`src/rtl/shift_issue_queue.sv`:
```
// Shift-request issue queue feeding the 32-bit shifter: filters SLL/SRA, buffers up to DEPTH entries.
// Optional zero-latency empty-queue bypass is enabled by defining SHIFT_ISSUE_BYPASS_EN.
module shift_issue_queue #(
    parameter int DEPTH = 4,
    parameter int CNT_W = 8
) (
    input  logic                      clock,
    input  logic                      ctrl_reset_n,
    input  logic                      flush,
    input  logic                      in_valid,
    output logic                      in_ready,
    input  logic [31:0]               in_data,
    input  logic [4:0]                in_shamt,
    input  logic [4:0]                in_opcode,
    output logic                      out_valid,
    input  logic                      out_ready,
    output logic [31:0]               out_data,
    output logic [4:0]                out_shamt,
    output logic [4:0]                out_opcode,
    output logic [$clog2(DEPTH):0]    count,
    output logic                      err_illegal,
    output logic [CNT_W-1:0]          illegal_cnt
);

    localparam int PTR_W = $clog2(DEPTH);
    localparam int OCC_W = PTR_W + 1;
    localparam int ENT_W = 42;

    localparam logic [4:0]       OP_SLL   = 5'b00100;
    localparam logic [4:0]       OP_SRA   = 5'b00101;
    localparam logic [OCC_W-1:0] OCC_ZERO = {OCC_W{1'b0}};
    localparam logic [OCC_W-1:0] OCC_ONE  = OCC_W'(1);
    localparam logic [OCC_W-1:0] OCC_FULL = OCC_W'(DEPTH);
    localparam logic [PTR_W-1:0] PTR_ZERO = {PTR_W{1'b0}};
    localparam logic [PTR_W-1:0] PTR_ONE  = PTR_W'(1);
    localparam logic [CNT_W-1:0] ILL_ONE  = CNT_W'(1);
    localparam logic [CNT_W-1:0] ILL_MAX  = {CNT_W{1'b1}};

    function automatic logic is_shift_op(input logic [4:0] op);
        return (op == OP_SLL) || (op == OP_SRA);
    endfunction

    logic [ENT_W-1:0] r_mem [DEPTH];
    logic [PTR_W-1:0] r_wr_ptr;
    logic [PTR_W-1:0] r_rd_ptr;
    logic [OCC_W-1:0] r_count;
    logic [ENT_W-1:0] r_head;
    logic             r_out_valid;
    logic             r_in_ready;
    logic             r_err_illegal;
    logic [CNT_W-1:0] r_illegal_cnt;

    logic [ENT_W-1:0] w_in_entry;
    logic             w_legal;
    logic             w_accept;
    logic             w_illegal;
    logic             w_push;
    logic             w_pop;
    logic             w_bypass_take;
    logic [PTR_W-1:0] w_wr_ptr_nxt;
    logic [PTR_W-1:0] w_rd_ptr_nxt;
    logic [OCC_W-1:0] w_count_nxt;
    logic [ENT_W-1:0] w_head_nxt;

    assign w_in_entry = {in_data, in_shamt, in_opcode};
    assign w_legal    = is_shift_op(in_opcode);
    assign w_accept   = in_valid && r_in_ready;
    assign w_illegal  = w_accept && !w_legal;
    // flush squashes both queue movements but not illegal-opcode reporting
    assign w_push     = w_accept && w_legal && !flush && !w_bypass_take;
    assign w_pop      = r_out_valid && out_ready && !flush;

    // Next pointers, occupancy and the head entry to present after this edge
    always_comb begin
        w_wr_ptr_nxt = r_wr_ptr;
        w_rd_ptr_nxt = r_rd_ptr;
        w_count_nxt  = r_count;
        w_head_nxt   = r_head;
        if (flush) begin
            w_wr_ptr_nxt = PTR_ZERO;
            w_rd_ptr_nxt = PTR_ZERO;
            w_count_nxt  = OCC_ZERO;
        end else begin
            if (w_push) begin
                w_wr_ptr_nxt = r_wr_ptr + PTR_ONE;
            end else begin
                w_wr_ptr_nxt = r_wr_ptr;
            end
            if (w_pop) begin
                w_rd_ptr_nxt = r_rd_ptr + PTR_ONE;
            end else begin
                w_rd_ptr_nxt = r_rd_ptr;
            end
            case ({w_push, w_pop})
                2'b10:   w_count_nxt = r_count + OCC_ONE;
                2'b01:   w_count_nxt = r_count - OCC_ONE;
                default: w_count_nxt = r_count;
            endcase
        end
        // The slot being written this cycle becomes head only when it lands on the new read pointer
        if (w_count_nxt == OCC_ZERO) begin
            w_head_nxt = r_head;
        end else if (w_push && (r_wr_ptr == w_rd_ptr_nxt)) begin
            w_head_nxt = w_in_entry;
        end else begin
            w_head_nxt = r_mem[w_rd_ptr_nxt];
        end
    end

    // Entry storage
    always_ff @(posedge clock or negedge ctrl_reset_n) begin
        if (!ctrl_reset_n) begin
            for (int i = 0; i < DEPTH; i++) begin
                r_mem[i] <= {ENT_W{1'b0}};
            end
        end else if (w_push) begin
            r_mem[r_wr_ptr] <= w_in_entry;
        end
    end

    // Queue state and registered handshake/head outputs
    always_ff @(posedge clock or negedge ctrl_reset_n) begin
        if (!ctrl_reset_n) begin
            r_wr_ptr    <= PTR_ZERO;
            r_rd_ptr    <= PTR_ZERO;
            r_count     <= OCC_ZERO;
            r_head      <= {ENT_W{1'b0}};
            r_out_valid <= 1'b0;
            r_in_ready  <= 1'b1;
        end else begin
            r_wr_ptr    <= w_wr_ptr_nxt;
            r_rd_ptr    <= w_rd_ptr_nxt;
            r_count     <= w_count_nxt;
            r_head      <= w_head_nxt;
            r_out_valid <= (w_count_nxt != OCC_ZERO);
            r_in_ready  <= (w_count_nxt < OCC_FULL);
        end
    end

    // Illegal-opcode pulse and saturating drop counter
    always_ff @(posedge clock or negedge ctrl_reset_n) begin
        if (!ctrl_reset_n) begin
            r_err_illegal <= 1'b0;
            r_illegal_cnt <= {CNT_W{1'b0}};
        end else begin
            r_err_illegal <= w_illegal;
            if (w_illegal && (r_illegal_cnt != ILL_MAX)) begin
                r_illegal_cnt <= r_illegal_cnt + ILL_ONE;
            end
        end
    end

`ifdef SHIFT_ISSUE_BYPASS_EN
    logic w_bypass_path;

    assign w_bypass_path = (r_count == OCC_ZERO) && !flush;
    assign w_bypass_take = w_bypass_path && in_valid && w_legal && out_ready;

    // Empty queue: present the incoming request directly to the shifter
    always_comb begin
        if (w_bypass_path) begin
            out_valid = in_valid && w_legal;
            {out_data, out_shamt, out_opcode} = w_in_entry;
        end else begin
            out_valid = r_out_valid;
            {out_data, out_shamt, out_opcode} = r_head;
        end
    end
`else
    assign w_bypass_take = 1'b0;
    assign out_valid     = r_out_valid;
    assign {out_data, out_shamt, out_opcode} = r_head;
`endif

    assign in_ready    = r_in_ready;
    assign count       = r_count;
    assign err_illegal = r_err_illegal;
    assign illegal_cnt = r_illegal_cnt;

endmodule

```
`config.mk`:
```
export PLATFORM = ihp-sg13g2
export DESIGN_NAME = shift_issue_queue
export DESIGN_NICKNAME = d
export VERILOG_FILES = /design/src/rtl/shift_issue_queue.sv
export SDC_FILE = /design/constraint.sdc
export NUM_CORES = 1
export LEC_CHECK = 0
export BUFFER_PORTS_ARGS = -buffer_cell sg13g2_buf_2
export CORE_MARGIN = 18
export CORE_UTILIZATION = 55
export DETAILED_ROUTE_END_ITERATION = 8
export MAX_ROUTING_LAYER = Metal4
export PLACE_DENSITY = 0.79
export SLEW_MARGIN = 20
export SYNTH_ARGS = -nofsm -noshare
export SYNTH_HDL_FRONTEND = slang
export SYNTH_SLANG_ARGS = --single-unit
```
`constraint.sdc`:
```
create_clock -name clock -period 2.3 [get_ports clock]
set_input_delay 0.23 -clock clock [delete_from_list [all_inputs] [get_ports clock]]
set_output_delay 0.23 -clock clock [all_outputs]
set_load 0.1 [all_outputs]
```
## After elaboration in Yosys (flattened, before gate mapping)

Index checks and enable logic that the tools add are counted.

| storage, ports and cells | value |
|---|---|
| memory bits (writable) | 0 |
| word-level logic and storage cells | 57 |
| latch bits | 0 |
| bits in read-only memories | 0 |
| output and inout bits | 56 |
| memories | 0 |
| bits of input ports | 47 |
| register bits | 228 |

| operators by class | value |
|---|---|
| equality and inequality tests | 6 |
| add/sub/neg operators | 5 |
| bitwise operators | 2 |
| mux-type cells | 13 |
| reduce and logical (&&, ||, !) cells | 15 |
| shift-type cells | 0 |
| multiply operators | 0 |
| div/mod/pow operators | 0 |
| magnitude comparators | 4 |

Operators by type and width:

| operator | number |
|---|---|
| 168-bit bitwise mux | 1 |
| 42-bit two-way mux | 4 |
| 42-bit binary-select mux with 2-bit select | 1 |
| 42-bit demux with 2-bit select | 1 |
| 5-bit by 3-bit == test with 1-bit output (second input constant) | 2 |
| 1-bit logical AND | 9 |
| 8-bit by 1-bit adder with 8-bit output (second input constant) | 1 |
| 2-bit two-way mux | 4 |
| 8-bit != test (second input constant) | 1 |
| 3-bit greater-or-equal comparator (second input constant) | 2 |
| 2-bit NOT with 3-bit output | 2 |
| 3-bit one-hot mux with 2 select lines | 1 |
| 2-bit by 1-bit adder with 2-bit output (second input constant) | 2 |
| 3-bit by 1-bit adder with 3-bit output (second input constant) | 1 |
| 3-bit zero test | 1 |
| 3-bit by 1-bit < comparator with 1-bit output (second input constant) | 1 |
| 3-bit < comparator (second input constant) | 1 |
| 3-bit two-way mux | 1 |
| 3-bit nonzero test | 1 |
| 3-bit by 1-bit subtractor with 3-bit output (second input constant) | 1 |
| 2-bit by 1-bit == test with 1-bit output (second input constant) | 1 |
| 2-bit == test | 1 |
| 2-bit == test (second input constant) | 1 |
| 1-bit zero test | 2 |
| other kinds (2) | 2 |

## Longest topological paths before layout

Gate-level depths: netlist of the first run.

| logic depth | value |
|---|---|
| depth in word-level cells | 9 |
| gate-level depth with buffers | 11 |

## Worst setup path after synthesis of the first run

Ideal clock, no wire load.

| timing | value |
|---|---|
| path type | reg-to-reg |
| from | reg r_out_valid (netlist: out_valid) |
| to | reg r_head[2] |
| stages on the path, launching flop included | 11 |
| buffers on the path | 4 |
| setup slack | 0.695 ns |
| clock period less this slack | 1.605 ns |
| setup time | 0.124 ns |
| arrival | 1.481 ns |
| path through | dfrbpq_1 > and2_1 > mux2_1 > buf_8 > xnor2_1 > and3_1 > buf_8 > buf_16 > buf_16 > nor3_1 > a21oi_1 |

| between the ends | value |
|---|---|
| word-level cells in the longest chain between the ends | 9 |

Ends and longest elaborated chain:

| element | RTL line | RTL |
|---|---|---|
| from (decl) | 48 | `logic r_out_valid;` |
| from (signal assigned) | 135 | `r_out_valid <= (w_count_nxt != OCC_ZERO);` |
| 1-bit logical AND (*) (2 in series) | 71 | `assign w_pop = r_out_valid && out_ready && !flush;` |
| 2-bit two-way mux | 89 | `if (w_pop) begin` |
| 2-bit two-way mux | 79 | `if (flush) begin` |
| 2-bit NOT with 3-bit output (not written as such) | 106 | `w_head_nxt = r_mem[w_rd_ptr_nxt];` |
| 42-bit binary-select mux with 2-bit select | 106 |  |
| 42-bit two-way mux (not written as such) (2 in series) | 106 |  |
| 42-bit two-way mux | 103 | `end else if (w_push && (r_wr_ptr == w_rd_ptr_nxt)) begin` |
| to (signal assigned) | 127 | `r_head <= {ENT_W{1'b0}};` |
| to (signal assigned) | 134 | `r_head <= w_head_nxt;` |
| to (decl) | 47 | `logic [ENT_W-1:0] r_head;` |

Every way passes the cells marked *; elsewhere a longest branch is shown, timed or not. The select of a mux whose other input is x is not followed.
A chain may end at the register's enable or synchronous reset.

## Final worst setup path of the first run

| timing | value |
|---|---|
| from | reg r_out_valid (netlist: out_valid) |
| to | reg r_head[35] |

The elaborated chain is that of the path after synthesis.

==> qor.yml, run 1 <==
sta:
  final_hold_viol_count: 0
  period_share_pct: 74.8
  finalSetupTns_ns: 0
  maxSlewHeadroom_pct: 80.0
  finalSetupViolCount: 0
  final.min_clock_period_ns: 1.72
  fin_worst_skew_ns: 0.00759
  fmax_mhz: 581
  worstMarginPinSlew_ns: 0.501
  rsz0062_at_grt: "false"
  slew_violations: 0
  drv_fanout: 0
clock_network:
  clockRootBuffer: "buf_8"
  cts_tree: "done"
  post-cts-setup-buffer-count: 0
  clk_latency_ns: 0.29
  cts_num_sinks: 228
  numCtsBuffers: 38
  htree_levels: 3
  ctsHoldBuffers: 0
  cts.path.max_buffers: 3
  clk_pin_slew_worst_paths_ns: 0.03
  ctsResizeCount: 0
routing:
  first_pass_iters: 5
  viasPerCell: 6.60
  wl_per_cell_um: 33.3
  drtIter0Drc: 284
  wl_um: 30900
  drc: 0
  ant_nets: 0
  dr_total_vias: 6126
layout:
  area_delta_synth_final_pct: 13.3
  finalNonFillerCells: 928
  nets: 973
  antenna_cells: 0
  drive_above_1_share_pct: 19.2
power:
  p_int_mw: 9.28
  p_sw_mw: 3.38
  pwr-share-seq_pct: 50.3
  power.density_nw_per_um2: 594
  pwr-share-clk_pct: 27.4
  power.leakage_nw: 930
  power_frac_comb_pct: 22.3
  ir_worst_vdd_v: 0.00639
  switching_share_pct: 26.7
synthesis:
  synthTopCellsByCount: "dfrbpq_1, mux2_1, nand2_1"
  syn_area_um2: 18800
  yosysSeqAreaShare_pct: 59.4
  synthesis.nets: 774
  synth_cell_type_count: 31
  synth_most_common_cell: "dfrbpq_1"
  netlist_instances: 727
  synthFlopType: "dfrbpq_1"
  yosysWarnings: 1
  synth_top_area_share_pct: 59.4
  avgSynthCellArea_um2: 25.9
  synth_seq_cells: 228
  synth_top_cell_by_area: "dfrbpq_1"
  netlist_top_cells_area: "dfrbpq_1, mux2_1, mux4_1"
placed_design:
  numPortBuffers: 102
  hpwlAfterDp_um: 23000
  dp_cells: 886
  gp_congestion: 0.609
global_routing:
  grt-ovfl-total: 0
  grt_max_degree: 9
  first_global_vias: 6922
  antenna_found_initial: 0
  grt_pass1_wl_um: 48900
  grt_usage_pct: 11.9
floorplanning:
  row_count: 48
  start_util_pct: 56.2
  num_tap_cells: 0
  fp.dieH_um: 221
  die_area_um2: 48800
  coreArea_um2: 33400
  die_w_um: 221
  io_pins: 103
worst_setup_path:
  arrival_ns: 1.89
  path_max_fanout: 7
  cp-end-kind: "flop"
  path_class: "flop to flop"
  startpoint_type: "flop"
  cp.required_ns: 2.47
outcome:
  status: "finished clean"
worst_hold_path:
  hold_path_class: "input port to flop"
job:
  maxCapViolations: 0
==> power by group through the flow <==
stage	Clock (mW)	Sequential, mW	Combinational, mW
2_1_floorplan	0	7.76	0.913
3_3_place_gp	0	6.40	2.81
6_report	3.47	6.37	2.83
4_1_cts	3.49	6.37	2.85
3_5_place_dp	0	6.41	2.84
5_1_grt	3.62	6.42	2.98
==> cells in the final DEF, fill, tap and decap left out, types with 11 or more instances in the layout <==
cell	instances
buf_8	12
mux2_1	154
nor2_1	12
dfrbpq_1	228
buf_2	116
and2_1	11
buf_16	32
inv_1	42
nand2_1	52
a22oi_1	40
buf_1	89
a21oi_1	33
mux4_1	42
xnor2_1	12
==> area by class of cell <==
cell class,instances,area [um2]
timing repair buffer,212,1830
inverter,42,229
fill,1467,12100
multi-input combinational,404,6400
clock inverter,1,10.9
clock buffer,41,1660
sequential,228,11200
==> registers in the layout, indices dropped and copies added, names as in the netlist <==
signal	count
count	3
out_valid	1
in_ready	1
r_mem	168
err_illegal	1
r_wr_ptr	2
r_rd_ptr	2
r_head	42
illegal_cnt	8
==> critical path, stage by stage (launching register included) <==
cell and delay, ns:
dfrbpq_1 0.20, and2_1 0.12, mux2_1 0.22, buf_1 0.28, buf_1 0.35, mux4_1 0.31
nand2_1 0.05, a22oi_1 0.06
==> kinds of logic after synthesis <==
group	Yosys count	share of synthesized area (%)
simple gates	106	4.61
xor+xnor	14	1.08
buf+inv	95	6.58
mux	197	23.5
flops	228	59.4
compound gates	87	4.86
==> layer usage <==
| metal | routed length (um) | global-route usage (%) |
|---|---|---|
| Metal3 | 13900 | 14.0 |
| Metal5 | 0 | - |
| Metal2 | 16700 | 21.0 |
| Metal4 | 355 | 0.00902 |
==> metrics by stage <==
step	area, um2	hold slack [ns]	util [%]	worst slack [ns]	total power, mW
after CTS	21300	0.0809	63.7	0.569	12.7
after global placement	19600	0.265	58.7	0.472	9.21
after detailed placement	19600	0.267	58.7	0.444	9.25
final	21300	0.103	63.7	0.580	12.7
after floorplan	18800	0.254	-	0.695	8.67
after global routing	21300	0.0777	63.7	0.444	13.0
==> path summary, 6_finish.rpt <==
path	from	to	slack, ns	cells after the start
setup / recovery	out_valid$_DFF_PN0_	r_head[35]$_DFFE_PN0N_	0.58	7
hold / removal	flush	count[0]$_DFF_PN0_	0.10	2
setup reg to reg	out_valid$_DFF_PN0_	r_head[35]$_DFFE_PN0N_	0.58	7
hold reg to reg	r_mem[129]$_DFFE_PN0P_	r_mem[129]$_DFFE_PN0P_	0.27	1
max in group asynchronous	ctrl_reset_n	r_head[5]$_DFFE_PN0N_	1.37	5
min in group asynchronous	ctrl_reset_n	r_mem[40]$_DFFE_PN0P_	0.31	2
Power figures use the tool's default switching activity.
==> run 2, diff against run 1 <==
==> constraint.sdc (replaced) <==
create_clock -name clock -period 1.8 [get_ports clock]
set_input_delay 0.18 -clock clock [delete_from_list [all_inputs] [get_ports clock]]
set_output_delay 0.18 -clock clock [all_outputs]
set_load 0.1 [all_outputs]
==> run 2 against run 1 <==
Compared with the run above: die area is the same; critical path type unchanged; combinational power grew 29%; first-iteration DRC count shrank 11%; via count grew 0.57%; clock power grew 28%; total power grew 28%; fmax grew 13%; sequential power grew 27%; worst hold slack lost 0.036 ns; register-to-register slack lost 0.31 ns; clock skew shrank 0.0017 ns.
==> qor.yml, run 2 (same netlist as run 1, synthesis figures left out) <==
sta:
  maxSlewHeadroom_pct: 84.0  # +4.0 points
  drv_fanout: 0  # unchanged
  fin_worst_skew_ns: 0.00591  # -0.00168 ns
  worst_hold_slack_ns: 0.0671  # -0.0361 ns
  worstMarginPinSlew_ns: 0.402  # -0.0992 ns
  final.min_clock_period_ns: 1.53  # -0.193 ns
  fmax_mhz: 655  # +13%
  rsz0062_at_grt: "false"
  slew_violations: 0  # unchanged
  final_hold_viol_count: 0  # unchanged
  fin_ws_ns: 0.273  # -0.307 ns
  finalSetupViolCount: 0  # unchanged
  period_share_pct: 84.8  # +10 points
  finalSetupTns_ns: 0  # unchanged
routing:
  drtIter0Drc: 254  # -11%
  first_pass_iters: 4  # -1
  dr_total_vias: 6161  # +0.57%
  wl_um: 30700  # -0.75%
  viasPerCell: 6.55  # -0.82%
  ant_nets: 0  # unchanged
  drc: 0  # unchanged
  wl_per_cell_um: 32.6  # -2.1%
clock_network:
  cts.path.max_buffers: 3  # unchanged
  htree_levels: 3  # unchanged
  numCtsBuffers: 38  # unchanged
  ctsHoldBuffers: 0  # unchanged
  clk_latency_ns: 0.29  # about the same
  ctsResizeCount: 0  # unchanged
  cts_tree: "done"
  clk_pin_slew_worst_paths_ns: 0.02  # about the same
  post-cts-setup-buffer-count: 0  # unchanged
  cts_num_sinks: 228  # unchanged
  clockRootBuffer: "buf_8"
global_routing:
  grt_pass1_wl_um: 48500  # -0.74%
  first_global_vias: 6940  # +0.26%
  grt_usage_pct: 11.7  # -0.13 points
  grt_max_degree: 9  # unchanged
  antenna_found_initial: 0  # unchanged
  grt-ovfl-total: 0  # unchanged
placed_design:
  numPortBuffers: 102  # unchanged
  dpl-instance-area_um2: 19800  # +0.74%
  gp_congestion: 0.609  # about the same
  hpwlAfterDp_um: 22700  # -1.1%
  pre_cts_ws_ns: 0.183  # -0.261 ns
  dp_cells: 899  # +1.5%
floorplanning:
  die_area_um2: 48800  # unchanged
  start_util_pct: 56.2  # unchanged
  fp.dieH_um: 221  # unchanged
  coreArea_um2: 33400  # unchanged
  row_count: 48  # unchanged
  io_pins: 103  # unchanged
  die_w_um: 221  # unchanged
  num_tap_cells: 0  # unchanged
outcome:
  status: "finished clean"
power:
  power.density_nw_per_um2: 755  # +27%
  ir_worst_vdd_v: 0.00873  # +37%
  power.leakage_nw: 926  # -0.46%
worst_setup_path:
  max_stage_delay_ns: 0.24  # -0.11 ns
  critPathSlowestCell: "mux2_1"
  path_class: "flop to flop"
  path_max_fanout: 8  # +1
  crit_path_frequent_cell: "buf_2"
  startpoint_type: "flop"
  cp.required_ns: 1.96  # -0.51 ns
  cp-end-kind: "flop"
  arrival_ns: 1.69  # -0.20 ns
  reg2reg_slack_ns: 0.27  # -0.31 ns
  crit_chain: "and2_1, mux2_1, xnor2_1, and3_1, buf_2, buf_2, a21oi_1, a22oi_1"
layout:
  finalNonFillerCells: 941  # +1.4%
  final_cell_mix: "dfrbpq_1, mux2_1, buf_2, buf_1, nand2_1"
  area_delta_synth_final_pct: 14.0
  nets: 986  # +1.3%
  drive_above_1_share_pct: 21.0  # +1.9 points
  largest_reg_flops: 168  # unchanged
  antenna_cells: 0  # unchanged
  final_common_cell: "dfrbpq_1"
  fillerInstances: 1454  # -0.89%
  top_register: "r_mem"
  final_area_um2: 21400  # +0.68%
job:
  maxCapViolations: 0  # unchanged
worst_hold_path:
  hold_path_class: "input port to flop"
-- run 2: power breakdown --
| group | internal [mW] | switching [mW] | total [mW] |
|---|---|---|---|
| Clock | 2.95 | 1.48 | 4.43 |
| Sequential | 7.87 | 0.254 | 8.12 |
| Combinational | 1.07 | 2.57 | 3.64 |
| Total | 11.9 | 4.31 | 16.2 |
-- run 2: final timing paths --
check | startpoint | endpoint | cells after the start
setup / recovery | out_valid$_DFF_PN0_ | r_head[18]$_DFFE_PN0N_ | 8
min in group asynchronous | ctrl_reset_n | r_mem[30]$_DFFE_PN0P_ | 2
max in group asynchronous | ctrl_reset_n | r_mem[81]$_DFFE_PN0P_ | 4
hold reg to reg | r_mem[85]$_DFFE_PN0P_ | r_mem[85]$_DFFE_PN0P_ | 1
hold / removal | flush | count[1]$_DFF_PN0_ | 2
setup reg to reg | out_valid$_DFF_PN0_ | r_head[18]$_DFFE_PN0N_ | 8
-- run 2: critical path: cells and delay by family (launching register included) --
family	cells	cell delay, ns
multiplexers	1	0.24
buffers and inverters	2	0.33
flip-flops	1	0.20
AND/OR/NAND/NOR	2	0.33
AO/OA/AOI/OAI	2	0.17
XOR/XNOR	1	0.13
-- run 2: metal layers --
layer	routed length (um)	share of wire, %	up-vias	track usage, %
Metal5	0	0	-	-
Metal4	574	1.9	0	0.144
Metal3	13800	45	75	13.8
Metal2	16300	53	2842	20.6
Metal1	-	-	3244	-
-- run 2: area by class of cell --
type                            count  area [um2]  share of cell area [%]
Inverter                           42         229                    1.07
Multi-Input combinational cell    404        6400                    29.8
Timing Repair Buffer              225        1970                    9.20
Clock buffer                       41        1660                    7.76
Sequential cell                   228       11200                    52.1
Clock inverter                      1        10.9                  0.0508
-- run 2: metrics by stage --
| step | power [mW] | util, % |
|---|---|---|
| finish | 16.2 | 64.1 |
| global route | 16.7 | 64.1 |
| CTS | 16.3 | 64.1 |
| detailed placement | 11.8 | 59.1 |
| global placement | 11.8 | 59.1 |
| floorplan | 11.1 | - |
==> run 3, diff against run 2 <==
--- a/config.mk
+++ b/config.mk
@@ -7,7 +7,7 @@
 export LEC_CHECK = 0
 export BUFFER_PORTS_ARGS = -buffer_cell sg13g2_buf_2
 export CORE_MARGIN = 18
-export CORE_UTILIZATION = 55
+export CORE_UTILIZATION = 53
 export DETAILED_ROUTE_END_ITERATION = 8
 export MAX_ROUTING_LAYER = Metal4
 export PLACE_DENSITY = 0.79
==> constraint.sdc (replaced) <==
create_clock -name clock -period 1.3 [get_ports clock]
set_input_delay 0.13 -clock clock [delete_from_list [all_inputs] [get_ports clock]]
set_output_delay 0.13 -clock clock [all_outputs]
set_load 0.1 [all_outputs]
==> run 3 against run 2 <==
Compared with the run above: sequential share of layout area decreased by 2.9 points; clock-buffer cell count unchanged; global-route usage decreased by 0.18 points; core utilization increased by 1.4 points; largest power group unchanged; largest cell class unchanged; clock power increased by 38%; critical path type unchanged; critical path depth unchanged; fmax increased by 19%; worst hold slack got worse by 0.0088 ns; clock skew increased by 0.0023 ns; worst setup slack got worse by 0.26 ns; sequential cell count unchanged.
==> qor.yml, run 3 (same netlist as run 1, synthesis figures left out) <==
outcome:
  status: "finished clean"
clock_network:
  clockRootBuffer: "buf_8"
  clk_latency_ns: 0.29  # about the same
  cts_tree: "done"
  cts.path.max_buffers: 3  # unchanged
  clk_pin_slew_worst_paths_ns: 0.02  # about the same
  htree_levels: 3  # unchanged
  cts_num_sinks: 228  # unchanged
  numCtsBuffers: 38  # unchanged
worst_setup_path:
  startpoint_type: "flop"
  cp-end-kind: "flop"
  crit_buf_inv: 2  # unchanged
  path_class: "flop to flop"
  path_max_fanout: 7  # -1
  max_stage_delay_ns: 0.20  # -0.04 ns
  arrival_ns: 1.44  # -0.25 ns
  crit_path_frequent_cell: "buf_8"
  crit_family: "simple AND/OR/NAND/NOR gates"
  cp.required_ns: 1.45  # -0.51 ns
  critPathSlowestCell: "and3_2"
  crit_chain: "and2_2, mux2_2, xnor2_1, and3_2, buf_8, buf_8, a21oi_2, a22oi_1"
layout:
  top_register: "r_mem"
  antenna_cells: 0  # unchanged
  nets: 1024  # +3.9%
  largest_reg_flops: 168  # unchanged
  final_cell_mix: "dfrbpq_1, mux2_1, buf_2, buf_1, nand2_1"
  area_delta_synth_final_pct: 21.1
  final_common_cell: "dfrbpq_1"
  finalNonFillerCells: 979  # +4.0%
  drive_above_1_share_pct: 29.5  # +8.5 points
sta:
  fmax_mhz: 776  # +19%
  maxSlewHeadroom_pct: 90.5  # +6.6 points
  fin_ws_ns: 0.0119  # -0.261 ns
  finalSetupViolCount: 0  # unchanged
  worstMarginPinSlew_ns: 0.237  # -0.165 ns
  rsz0062_at_grt: "true"
  period_share_pct: 99.1  # +14 points
  finalSetupTns_ns: 0  # unchanged
  drv_fanout: 0  # unchanged
  final_hold_viol_count: 0  # unchanged
  fin_worst_skew_ns: 0.00821  # +0.00230 ns
  final.min_clock_period_ns: 1.29  # -0.239 ns
  slew_violations: 0  # unchanged
global_routing:
  grt_max_degree: 9  # unchanged
  grt-ovfl-total: 0  # unchanged
  antenna_found_initial: 0  # unchanged
  grt_pass1_wl_um: 49700  # +2.5%
  first_global_vias: 6961  # +0.30%
  grt_usage_pct: 11.5  # -0.18 points
routing:
  dr_total_vias: 6347  # +3.0%
  wl_metal4_um: 392  # -32%
  first_pass_iters: 4  # unchanged
  ant_nets: 0  # unchanged
  detail_route.wirelength.metal2_um: 17800  # +9.0%
  drtIter0Drc: 287  # +13%
  wl_per_cell_um: 33.1  # +1.5%
  wl_um: 32400  # +5.6%
  viasPerCell: 6.48  # -0.98%
  route.metal3.wl_um: 14200  # +3.0%
  drc: 0  # unchanged
floorplanning:
  num_tap_cells: 0  # unchanged
  row_count: 49  # +2.1%
  fp.dieH_um: 224  # +1.6%
  die_w_um: 224  # +1.6%
  start_util_pct: 54.1  # -2.1 points
  io_pins: 103  # unchanged
  die_area_um2: 50300  # +3.2%
  coreArea_um2: 34800  # +3.9%
worst_hold_path:
  hold_path_class: "input port to flop"
placed_design:
  pre_cts_ws_ns: -0.0560  # -0.239 ns
  hpwlAfterDp_um: 23200  # +2.2%
  numPortBuffers: 102  # unchanged
  dp_cells: 913  # +1.6%
  gp_congestion: 0.634  # +4.1%
power:
  power.leakage_nw: 962  # +3.9%
  power.density_nw_per_um2: 996  # +32%
  ir_worst_vdd_v: 0.0124  # +42%
job:
  maxCapViolations: 0  # unchanged
==> run 3: cell types whose count changed in the layout (fill, tap and decap cells not counted), sizes merged <==
cell  change
buf      +38
==> run 3: per-layer routing <==
| metal | global-route usage (%) | part of all wire [%] |
|---|---|---|
| Metal5 | - | 0 |
| Metal2 | 20.8 | 55 |
| Metal3 | 13.3 | 44 |
| Metal4 | 0.0346 | 1.2 |
==> run 3: where the power goes <==
group	total [mW]	internal (mW)	switching, mW
registers	11.3	10.9	0.395
clock network	6.13	4.08	2.05
logic	5.23	1.62	3.61
==> run 3: path summary, 6_finish.rpt <==
check,cells after the start,endpoint,slack [ns],start
worst min register to register,1,r_mem[4]$_DFFE_PN0P_,0.27,r_mem[4]$_DFFE_PN0P_
max in group asynchronous,3,r_mem[79]$_DFFE_PN0P_,0.73,ctrl_reset_n
worst max-delay path,8,r_head[20]$_DFFE_PN0N_,0.01,out_valid$_DFF_PN0_
worst min-delay path,3,err_illegal$_DFF_PN0_,0.06,in_valid
min in group asynchronous,1,r_mem[159]$_DFFE_PN0P_,0.11,ctrl_reset_n
worst max register to register,8,r_head[20]$_DFFE_PN0N_,0.01,out_valid$_DFF_PN0_
==> run 3: through the flow <==
stage | utilization (%) | power (mW) | hold slack, ns | cell area (um2)
6_report | 65.5 | 22.7 | 0.0582 | 22800
5_1_grt | 65.5 | 23.3 | 0.0440 | 22800
4_1_cts | 63.5 | 22.7 | 0.0404 | 22100
3_5_place_dp | 58.7 | 16.5 | 0.266 | 20400
3_3_place_gp | 58.7 | 16.5 | 0.264 | 20400
2_1_floorplan | - | 15.4 | 0.227 | 18900
==> run 3: tightest hold or removal path, stage by stage <==
cell     delay, ns
buf_2         0.06
nand2_1       0.04
a21oi_1       0.07
==> run 3: repair_timing <==
action	4_1_cts	5_1_grt
setup endpoints to repair	7	152
setup buffers	0	24
gates cloned	0	0
pin swaps	0	29
hold buffers	0	0
resized for setup	3	64
==> run 3: cell type report <==
| cell class | instances | area, um2 |
|---|---|---|
| Fill cell | 1464 | 12000 |
| Sequential cell | 228 | 11200 |
| Multi-Input combinational cell | 404 | 6500 |
| Timing Repair Buffer | 263 | 3180 |
| Clock buffer | 41 | 1660 |
| Inverter | 42 | 230 |
| Clock inverter | 1 | 10.9 |
